$ cat src/rtl/elevator_pkg.sv
// Shared types and helpers for the elevator floor scheduler.
package elevator_pkg;

    localparam int FLOOR_W    = 4;
    localparam int MAX_FLOORS = 16;

    typedef enum logic [1:0] {
        IDLE = 2'd0,
        MOVE = 2'd1,
        DOOR = 2'd2
    } state_t;

    // Floors strictly above (up=1) or strictly below (up=0) f, limited to the served floors.
    function automatic logic [MAX_FLOORS-1:0] ahead_mask(
        input logic [FLOOR_W-1:0] f,
        input logic               up,
        input int                 floors
    );
        logic [MAX_FLOORS-1:0] m;
        m = '0;
        for (int i = 0; i < MAX_FLOORS; i++) begin
            if (i < floors) begin
                m[i] = up ? (i > int'(f)) : (i < int'(f));
            end
        end
        return m;
    endfunction

endpackage

$ cat src/rtl/elevator_scheduler_timer.sv
// Loadable down-counter shared by the travel and door phases.
module elev_timer #(
    parameter int W = 6
) (
    input  logic         clk,
    input  logic         rst,
    input  logic         i_start,
    input  logic [W-1:0] i_load,
    output logic         o_done
);

    logic [W-1:0] r_count;

    always_ff @(posedge clk or negedge rst) begin
        if (!rst) begin
            r_count <= '0;
        end else if (i_start) begin
            r_count <= i_load;
        end else if (r_count != '0) begin
            r_count <= r_count - W'(1);
        end
    end

    assign o_done = (r_count == '0);

endmodule

$ cat src/rtl/elevator_scheduler.sv
// SCAN-policy floor scheduler: latches key presses, moves the car one floor at a time, cycles the door.
// state | meaning
// IDLE  | no pending work, car parked
// MOVE  | travelling one floor per MOVE_CYCLES
// DOOR  | door open at current floor for DOOR_CYCLES
module elevator_scheduler
    import elevator_pkg::*;
#(
    parameter int FLOORS      = 16,
    parameter int MOVE_CYCLES = 32,
    parameter int DOOR_CYCLES = 64
) (
    input  logic                  clk,
    input  logic                  rst,
    input  logic [FLOOR_W-1:0]    key_code,
    input  logic                  key_valid,
    input  logic                  door_hold,
    output logic [FLOOR_W-1:0]    floor,
    output logic                  moving,
    output logic                  dir_up,
    output logic                  door_open,
    output logic [MAX_FLOORS-1:0] requests
);

    localparam int TMR_MAX = (MOVE_CYCLES > DOOR_CYCLES) ? MOVE_CYCLES : DOOR_CYCLES;
    localparam int TMR_W   = $clog2(TMR_MAX);
    localparam logic [TMR_W-1:0] MOVE_LOAD = TMR_W'(MOVE_CYCLES - 1);
    localparam logic [TMR_W-1:0] DOOR_LOAD = TMR_W'(DOOR_CYCLES - 1);
    localparam logic [MAX_FLOORS-1:0] FLOOR_MASK = MAX_FLOORS'((64'd1 << FLOORS) - 64'd1);

    state_t                r_state, w_next_state;
    logic [FLOOR_W-1:0]    r_floor, w_next_floor, w_step_floor, w_clr_idx;
    logic                  r_dir_up, w_next_dir;
    logic [MAX_FLOORS-1:0] r_requests, w_set_vec, w_clr_vec;
    logic [MAX_FLOORS-1:0] w_up_req, w_dn_req, w_fwd_req, w_back_req;
    logic                  r_key_prev;
    logic                  w_press, w_press_here, w_key_ok;
    logic                  w_clr_en, w_decide;
    logic                  w_tmr_start, w_tmr_done;
    logic [TMR_W-1:0]      w_tmr_load;

    elev_timer #(.W(TMR_W)) u_timer (
        .clk     (clk),
        .rst     (rst),
        .i_start (w_tmr_start),
        .i_load  (w_tmr_load),
        .o_done  (w_tmr_done)
    );

    assign w_press      = key_valid & ~r_key_prev;
    assign w_key_ok     = int'(key_code) < FLOORS;
    // A press for the floor whose door is open keeps the door open instead of queuing.
    assign w_press_here = w_press && (r_state == DOOR) && (key_code == r_floor);
    assign w_set_vec    = (w_press && w_key_ok && !w_press_here) ? (MAX_FLOORS'(1) << key_code) : '0;
    assign w_clr_vec    = w_clr_en ? (MAX_FLOORS'(1) << w_clr_idx) : '0;

    assign w_up_req     = ahead_mask(r_floor, 1'b1, FLOORS) & r_requests;
    assign w_dn_req     = ahead_mask(r_floor, 1'b0, FLOORS) & r_requests;
    assign w_step_floor = r_dir_up ? (r_floor + 4'd1) : (r_floor - 4'd1);
    assign w_fwd_req    = ahead_mask(w_step_floor, r_dir_up, FLOORS) & r_requests;
    assign w_back_req   = ahead_mask(w_step_floor, ~r_dir_up, FLOORS) & r_requests;

    always_comb begin
        w_next_state = r_state;
        w_next_floor = r_floor;
        w_next_dir   = r_dir_up;
        w_clr_en     = 1'b0;
        w_clr_idx    = r_floor;
        w_tmr_start  = 1'b0;
        w_tmr_load   = MOVE_LOAD;
        w_decide     = 1'b0;
        case (r_state)
            IDLE: w_decide = 1'b1;
            MOVE: begin
                if (w_tmr_done) begin
                    w_next_floor = w_step_floor;
                    if (r_requests[w_step_floor]) begin
                        w_clr_en     = 1'b1;
                        w_clr_idx    = w_step_floor;
                        w_next_state = DOOR;
                        w_tmr_start  = 1'b1;
                        w_tmr_load   = DOOR_LOAD;
                    end else if (|w_fwd_req) begin
                        w_tmr_start  = 1'b1;
                    end else if (|w_back_req) begin
                        w_next_dir   = ~r_dir_up;
                        w_tmr_start  = 1'b1;
                    end else begin
                        w_next_state = IDLE;
                    end
                end
            end
            DOOR: begin
                if (door_hold || w_press_here) begin
                    w_tmr_start = 1'b1;
                    w_tmr_load  = DOOR_LOAD;
                end else if (w_tmr_done) begin
                    w_decide    = 1'b1;
                end
            end
            default: w_next_state = IDLE;
        endcase

        // Parked decision, shared by IDLE and door close; keeps current direction on a tie.
        if (w_decide) begin
            if (r_requests == '0) begin
                w_next_state = IDLE;
            end else if (r_requests[r_floor]) begin
                w_clr_en     = 1'b1;
                w_next_state = DOOR;
                w_tmr_start  = 1'b1;
                w_tmr_load   = DOOR_LOAD;
            end else begin
                w_next_state = MOVE;
                w_next_dir   = (|w_up_req) && (r_dir_up || !(|w_dn_req));
                w_tmr_start  = 1'b1;
                w_tmr_load   = MOVE_LOAD;
            end
        end
    end

    always_ff @(posedge clk or negedge rst) begin
        if (!rst) begin
            r_state    <= IDLE;
            r_floor    <= '0;
            r_dir_up   <= 1'b1;
            r_requests <= '0;
            r_key_prev <= 1'b0;
        end else begin
            r_state    <= w_next_state;
            r_floor    <= w_next_floor;
            r_dir_up   <= w_next_dir;
            r_requests <= (r_requests | w_set_vec) & ~w_clr_vec & FLOOR_MASK;
            r_key_prev <= key_valid;
        end
    end

    assert property (@(posedge clk) disable iff (!rst)
        (r_state == MOVE && w_tmr_done) |-> ((r_dir_up ? w_up_req : w_dn_req) != '0));

    assign floor     = r_floor;
    assign moving    = (r_state == MOVE);
    assign dir_up    = r_dir_up;
    assign door_open = (r_state == DOOR);
    assign requests  = r_requests;

endmodule

$ cat config.mk
export PLATFORM = ihp-sg13g2
export DESIGN_NAME = elevator_scheduler
export DESIGN_NICKNAME = d
export VERILOG_FILES = /design/src/rtl/elevator_pkg.sv /design/src/rtl/elevator_scheduler_timer.sv /design/src/rtl/elevator_scheduler.sv
export SDC_FILE = /design/constraint.sdc
export NUM_CORES = 1
export LEC_CHECK = 0
export ABC_AREA = 1
export BUFFER_PORTS_ARGS = -buffer_cell sg13g2_buf_4
export CAP_MARGIN = 10
export CORE_UTILIZATION = 60
export CTS_BUF_LIST = sg13g2_buf_2
export CTS_CLUSTER_SIZE = 8
export DETAILED_ROUTE_END_ITERATION = 6
export PLACE_DENSITY = 0.85
export SETUP_SLACK_MARGIN = 0.02
export SLEW_MARGIN = 5
export SYNTH_ARGS = -nofsm -noshare
export SYNTH_HDL_FRONTEND = slang
export SYNTH_SLANG_ARGS = --single-unit
$ cat constraint.sdc
create_clock -name clk -period 4.71 [get_ports clk]
set_input_delay 0.471 -clock clk [delete_from_list [all_inputs] [get_ports clk]]
set_output_delay 0.471 -clock clk [all_outputs]
set_load 0.01 [all_outputs]
==> results of run 1 <==
[critical path, cell delays in order (launching register included)]
cell,delay [ns]
dfrbpq_1,0.23
buf_1,0.16
buf_1,0.18
nor2_2,0.16
nand2_2,0.11
nand2_1,0.08
nand2_2,0.06
nand2_2,0.05
buf_1,0.16
buf_1,0.19
nand2_1,0.15
a21oi_1,0.13
nand2b_1,0.08
nand2_1,0.04
nand2_1,0.06
nor2_1,0.07
nand2_1,0.11
nor2_2,0.12
nand2_2,0.07
o21ai_1,0.15
nand3_1,0.14
[registers in the layout, summed over array words and instances (netlist names)]
register,cells
floor,4
requests,16
r_key_prev,1
dir_up,1
u_timer.r_count,6
r_state,2
[Yosys cell counts]
library cell	number
a21oi_1	39
a21o_1	3
nor2_2	8
nor2_1	44
inv_4	2
xnor2_1	6
buf_8	8
a22oi_1	6
and2_1	4
o21ai_1	22
and3_1	1
nor3_1	11
nand2_1	128
nand3b_1	2
inv_2	1
nand2b_1	6
nor2b_1	39
inv_1	40
nor2b_2	2
nand2_2	20
buf_4	2
buf_2	4
dfrbpq_1	30
a21oi_2	3
buf_1	12
nor4_1	4
nand4_1	9
nand3_1	61
[stage by stage]
step	cells	util, %	total power, mW
detailed placement	548	65.4	0.378
global route	559	66.4	0.488
floorplan	517	-	0.357
finish	559	66.4	0.471
global placement	548	65.4	0.377
CTS	559	66.4	0.472
[kinds of logic after synthesis]
| family | count (synthesis) | share of synthesized area (%) |
|---|---|---|
| simple gates | 339 | 50.1 |
| flops | 30 | 25.8 |
| buf+inv | 69 | 10.3 |
| xor+xnor | 6 | 1.53 |
| compound gates | 73 | 12.3 |
[worst max path at each step]
| stage | slack (ns) | start | cells past startpoint | to |
|---|---|---|---|---|
| floorplan | 3.03 | floor[0] | 18 | u_timer.r_count[0] |
| global placement | 2.30 | floor[0] | 20 | u_timer.r_count[3] |
| detailed placement | 2.16 | floor[0] | 20 | u_timer.r_count[0] |
| CTS | 2.14 | floor[0] | 20 | u_timer.r_count[3] |
| global route | 1.89 | floor[0] | 20 | u_timer.r_count[0] |
| finish | 2.05 | floor[0] | 20 | u_timer.r_count[3] |
[power by group through the flow]
| stage | combinational, mW | sequential [mW] | clock (mW) |
|---|---|---|---|
| after detailed placement | 0.0381 | 0.340 | 0 |
| after global routing | 0.0418 | 0.336 | 0.110 |
| after floorplan | 0.0234 | 0.334 | 0 |
| final | 0.0380 | 0.336 | 0.0974 |
| after CTS | 0.0380 | 0.336 | 0.0979 |
| after global placement | 0.0371 | 0.340 | 0 |
[area by class of cell]
type	instances	area (µm²)
clock inverter	2	10.9
timing repair buffer	57	631
fill	509	3080
sequential	30	1470
multi-input combinational	418	3640
clock buffer	9	81.6
inverter	43	247
[per-layer routing]
layer / part of all wire [%] / track usage [%] / up-vias
Metal2: 46 / 27.6 / 1653
Metal3: 43 / 16.5 / 276
Metal5: 0.50 / 0 / -
Metal4: 11 / 1.32 / 9
Metal1: - / - / 1785
==> summary.txt, run 1 <==
Routing
  – Avg WL per Cell: 24.8 µm
  – DRT Pass-1 Iters: 5
  – Antenna-violating nets left: 0
  – Metal2 wire length: 6380 µm
  – Metal3 WL: a little under 6000 µm
  – Post-route DRC: 0
  – Via count: 3723
  – Post-Route WL: 13900 µm
  – Via density per instance: around 6.7
  – DR WL Metal4: 1480 µm
  – Initial DRC Count: about 430

Global routing
  – GR Overflow Total: 0
  – Initial antenna violation count: 0
  – Number of global-route vias before repair: between 3000 and 4000
  – Total GRT Usage: a little over a tenth
  – First-pass GRT wire length: approximately 22000 µm
  – Largest net degree at the start of global routing: 9

Clocking
  – Cts repair resizes: 0
  – Worst skew pair latency: between 0.2 and 0.25 ns
  – CTS Hold Buffers Added: 0
  – Setup Buffers After CTS: 0
  – Clock Tree Root: buf_2
  – Worst-path clk slew: ~0.05 ns
  – Clock Path Buffers: 2
  – CTS tree: built
  – Clock Sinks: 30
  – Htree depth: 3
  – TritonCTS Buffers: 9

Placement
  – Detailed Place HPWL: about 11000 µm
  – Routability cong.: about 0.55
  – DP Area: around 6000 µm²
  – Buffers on Ports: 30
  – Dpl ws: approximately 2.2 ns

Synthesis
  – Share of the synthesized area in the top cell type: between 20 and 30%
  – Distinct cells, synth: 28
  – Biggest area consumer among synthesized cells: dfrbpq_1
  – Syn Std Cell Area: around 5700 µm²
  – Area contributors post-synth: dfrbpq_1, nand2_1, nand3_1, a21oi_1, nor2b_1
  – Flops & latches, synth: 30
  – Syn Nets: approximately 530
  – Post-synthesis sequential area ratio: about 26%
  – Cell count after synthesis: 517
  – Syn. warnings: 1
  – Syn Area/Cell: roughly 11 µm²

Critical path
  – Crit Path Class: reg2reg
  – Crit Path Max Fanout: 8
  – RR Endpoint: u_timer.r_count[3]
  – FF-to-FF Start: floor[0]
  – Req. time, crit path: 4.80 ns
  – Crit path DAT: approximately 2.8 ns
  – Crit. End Element: flip-flop
  – Worst Reg-to-Reg Cells: 20
  – Flop2flop setup slack: roughly 2.0 ns
  – Crit path launch type: flip-flop

Power
  – P_leak: 217 nW
  – Internal power: between 300 and 400 µW
  – Worst vdd ir: 1.31 mV
  – Combinational fraction of design power: ~8.1%
  – Sw Share: between 10% and 20%
  – Sequential power share: between 70% and 80%
  – Pwr/cell area: between 70 and 80 nW/µm²
  – Clock power frac: ~21%
  – Net Sw Power: a little under 90 µW

Layout
  – Antenna diode count: 0
  – Leading cell type in the layout, fill and taps excluded: nand2_1
  – Proportion of layout cells with a drive suffix above 1: between 10% and 20%
  – Fin nets: between 500 and 600
  – Most frequent cells in the layout: nand2_1, nand3_1, nor2_1
  – P&R area growth vs syn: 6.72%
  – Post-Layout Inst Area: a little over 6000 µm²

Timing
  – Setup TNS: 0 ns
  – Final Critical Period: 2.66 ns
  – Fin crit share: a little under three fifths
  – RSZ-0062 raised after global routing: no
  – Worst Tran Pin Value: roughly 0.33 ns
  – Max-slew headroom at the worst pin: between 80% and 90%
  – Fmax: 376 MHz
  – Final setup vio count: 0
  – Clock skew: 0.0119 ns
  – Max-fanout violation count: 0
  – Setup WS post-layout: 2.05 ns
  – Worst hold slack: ~0.33 ns
  – Max Slew Vio Count: 0
  – Final Hold Fails: 0

Flow run
  – Max-cap violation count: 0

Die
  – Starting Density: between 60% and 70%
  – Die Height: 132 µm
  – Num ports: 31
  – Die Area: approximately 18000 µm²
  – Site row count: 25
  – Core area: 9160 µm²
  – Tapcells: 0
  – Die width: 132 µm

Min path
  – Hold Crit Class: in2reg
  – Hold EP: r_key_prev
  – Hold path cells: 1
  – Hold Startpoint: key_valid

Run status
  – Status: complete, no violations
Note: power is estimated with default switching activity, not from simulation.
==> run 2, diff against run 1 <==
clock period = 2.7 ns   (was 4.71 ns; I/O delays follow)
==> run 2 against run 1 <==
- die area unchanged
- highest routed layer unchanged
- hold slack got worse by 0.21 ns
- critical endpoint is now u_timer.r_count[0]
- largest cell class unchanged
- count of clock-buffer cells in the layout stayed put
- critical path depth fell by 1
==> summary.txt, run 2 (same netlist as run 1, synthesis figures left out) <==
Routing
  – Avg WL per Cell: approximately 24 µm
  – Antenna-violating nets left: 0
  – Post-route DRC: 0
  – Via density per instance: around 6.6
  – Post-Route WL: about 14000 µm
  – Metal2 wire length: 6270 µm
  – Metal3 WL: approximately 6000 µm
  – DRT Pass-1 Iters: 5
  – Via count: around 3700
  – DR WL Metal4: ~1300 µm
  – Initial DRC Count: 340

Clocking
  – Clock Sinks: 30
  – Clock Path Buffers: 2
  – Setup Buffers After CTS: 0
  – Cts repair resizes: 0
  – Worst skew pair latency: about 0.25 ns
  – TritonCTS Buffers: 9
  – Htree depth: 3
  – CTS Hold Buffers Added: 0
  – CTS tree: built
  – Worst-path clk slew: approximately 0.050 ns
  – Clock Tree Root: buf_2

Critical path
  – Crit. End Element: flip-flop
  – RR Endpoint: u_timer.r_count[0]
  – Cell family with most CP delay: simple AND/OR/NAND/NOR gates
  – Crit path DAT: 2.57 ns
  – Delay of the slowest critical-path stage: roughly 0.28 ns
  – Slowest CP cell: dfrbpq_1
  – Worst path bufs/invs: 3
  – Crit Path Max Fanout: 8
  – Crit path launch type: flip-flop
  – Crit Path Class: reg2reg
  – Worst Reg-to-Reg Cells: 19
  – Critical-path cell list: buf_1 > nor2_2 > nand2_2 > nand2_1 > nand2_2 > nand2_2 > buf_1 > buf_1 > nand3_1 > nand2_1 > o21ai_1 > nand2_1 > nand2_1 > nor2_1 > nand2_1 > nor2_2 > nand2_2 > o21ai_1 > nand3b_1
  – CP most frequent cell: nand2_1
  – Crit. path cell count: 19
  – Flop2flop setup slack: 0.24 ns
  – Req. time, crit path: 2.81 ns
  – FF-to-FF Start: floor[0]

Run status
  – Status: complete, no violations

Layout
  – Post-Layout Inst Area: a little over 6000 µm²
  – Leading cell type in the layout, fill and taps excluded: nand2_1
  – Most frequent cells in the layout: nand2_1, nand3_1, nor2_1
  – Fin nets: around 570
  – Fillers: approximately 530
  – Proportion of layout cells with a drive suffix above 1: roughly an eighth
  – P&R area growth vs syn: 6.97%
  – Antenna diode count: 0
  – Number of flip-flops under the largest register name: 16

Global routing
  – GR Overflow Total: 0
  – Number of global-route vias before repair: between 3000 and 4000
  – First-pass GRT wire length: roughly 22000 µm
  – Initial antenna violation count: 0
  – Total GRT Usage: around 11%
  – Largest net degree at the start of global routing: 9

Timing
  – Final Hold Fails: 0
  – Final Critical Period: around 2.5 ns
  – Max-slew headroom at the worst pin: roughly 89%
  – Fmax: a little over 400 MHz
  – RSZ-0062 raised after global routing: no
  – Max Slew Vio Count: 0
  – Final setup vio count: 0
  – Clock skew: between 0.01 and 0.015 ns
  – Fin crit share: between 90% and 100%
  – Worst hold slack: roughly 0.12 ns
  – Max-fanout violation count: 0
  – Worst Tran Pin Value: about 0.29 ns
  – Setup TNS: 0 ns

Power
  – Worst vdd ir: 2.64 mV
  – Pwr/cell area: between 100 and 150 nW/µm²
  – Sequential power share: between 70 and 80%
  – Internal power: around 670 µW
  – Sw Share: between 10% and 20%
  – P_leak: between 200 and 250 nW
  – Combinational fraction of design power: 8.0%
  – Net Sw Power: 158 µW
  – Clock power frac: 21.1%

Placement
  – DP Area: 6010 µm²
  – Detailed Place HPWL: between 10000 and 15000 µm
  – Buffers on Ports: 30
  – Routability cong.: 0.592

Die
  – Core area: ~9200 µm²
  – Num ports: 31
  – Die width: 132 µm
  – Die Area: between 15000 and 20000 µm²
  – Site row count: 25
  – Starting Density: 62.2%
  – Tapcells: 0
  – Die Height: between 100 and 150 µm

Min path
  – Hold path cells: 1
  – Hold Startpoint: key_valid
  – Hold Crit Class: in2reg
  – Hold EP: r_key_prev

Flow run
  – Max-cap violation count: 0
## run 2: changes by cell type in the layout (fill, tap and decap cells not counted), sizes merged
cell  delta
buf      +2
## run 2: final cells by class
cell class / count / area (µm²) / area share (%)
Clock buffer: 9 / 81.6 / 1.34
Timing Repair Buffer: 59 / 646 / 10.6
Sequential cell: 30 / 1470 / 24.1
Inverter: 43 / 247 / 4.05
Clock inverter: 2 / 10.9 / 0.179
Multi-Input combinational cell: 418 / 3640 / 59.7
## run 2: worst reg2reg max path, stage by stage, from the launching register on
cell and delay, ns:
dfrbpq_1 0.28, buf_1 0.17, nor2_2 0.16, nand2_2 0.14, nand2_1 0.09, nand2_2 0.06
nand2_2 0.11, buf_1 0.21, buf_1 0.12, nand3_1 0.07, nand2_1 0.08, o21ai_1 0.07
nand2_1 0.04, nand2_1 0.05, nor2_1 0.09, nand2_1 0.10, nor2_2 0.13, nand2_2 0.09
o21ai_1 0.14, nand3b_1 0.13
## run 2: layer usage
metal	global-route usage [%]	up-vias	share of wire (%)
Metal5	0	-	0.59
Metal4	1.18	15	9.5
Metal3	17.1	229	44
Metal2	27.4	1643	46
Metal1	-	1793	-
## run 2: worst max-delay path by stage
stage,start,to
after floorplan,floor[0],u_timer.r_count[0]
after global placement,floor[0],u_timer.r_count[0]
after detailed placement,floor[0],u_timer.r_count[0]
after CTS,floor[0],u_timer.r_count[0]
after global routing,floor[0],requests[3]
final,floor[0],u_timer.r_count[0]
## run 2: power by group through the flow
| stage | clock (mW) | sequential (mW) | combinational (mW) |
|---|---|---|---|
| floorplan | 0 | 0.583 | 0.0407 |
| global placement | 0 | 0.592 | 0.0643 |
| detailed placement | 0 | 0.592 | 0.0662 |
| CTS | 0.176 | 0.585 | 0.0661 |
| global route | 0.197 | 0.586 | 0.0725 |
| finish | 0.174 | 0.585 | 0.0660 |
## run 2: metrics by stage
stage	power, mW	util (%)	instances	setup slack (ns)
2_1_floorplan	0.623	-	517	1.02
3_3_place_gp	0.656	65.5	550	0.309
3_5_place_dp	0.659	65.5	550	0.268
4_1_cts	0.827	66.6	561	0.266
5_1_grt	0.855	66.6	561	0.0288
6_report	0.825	66.6	561	0.238
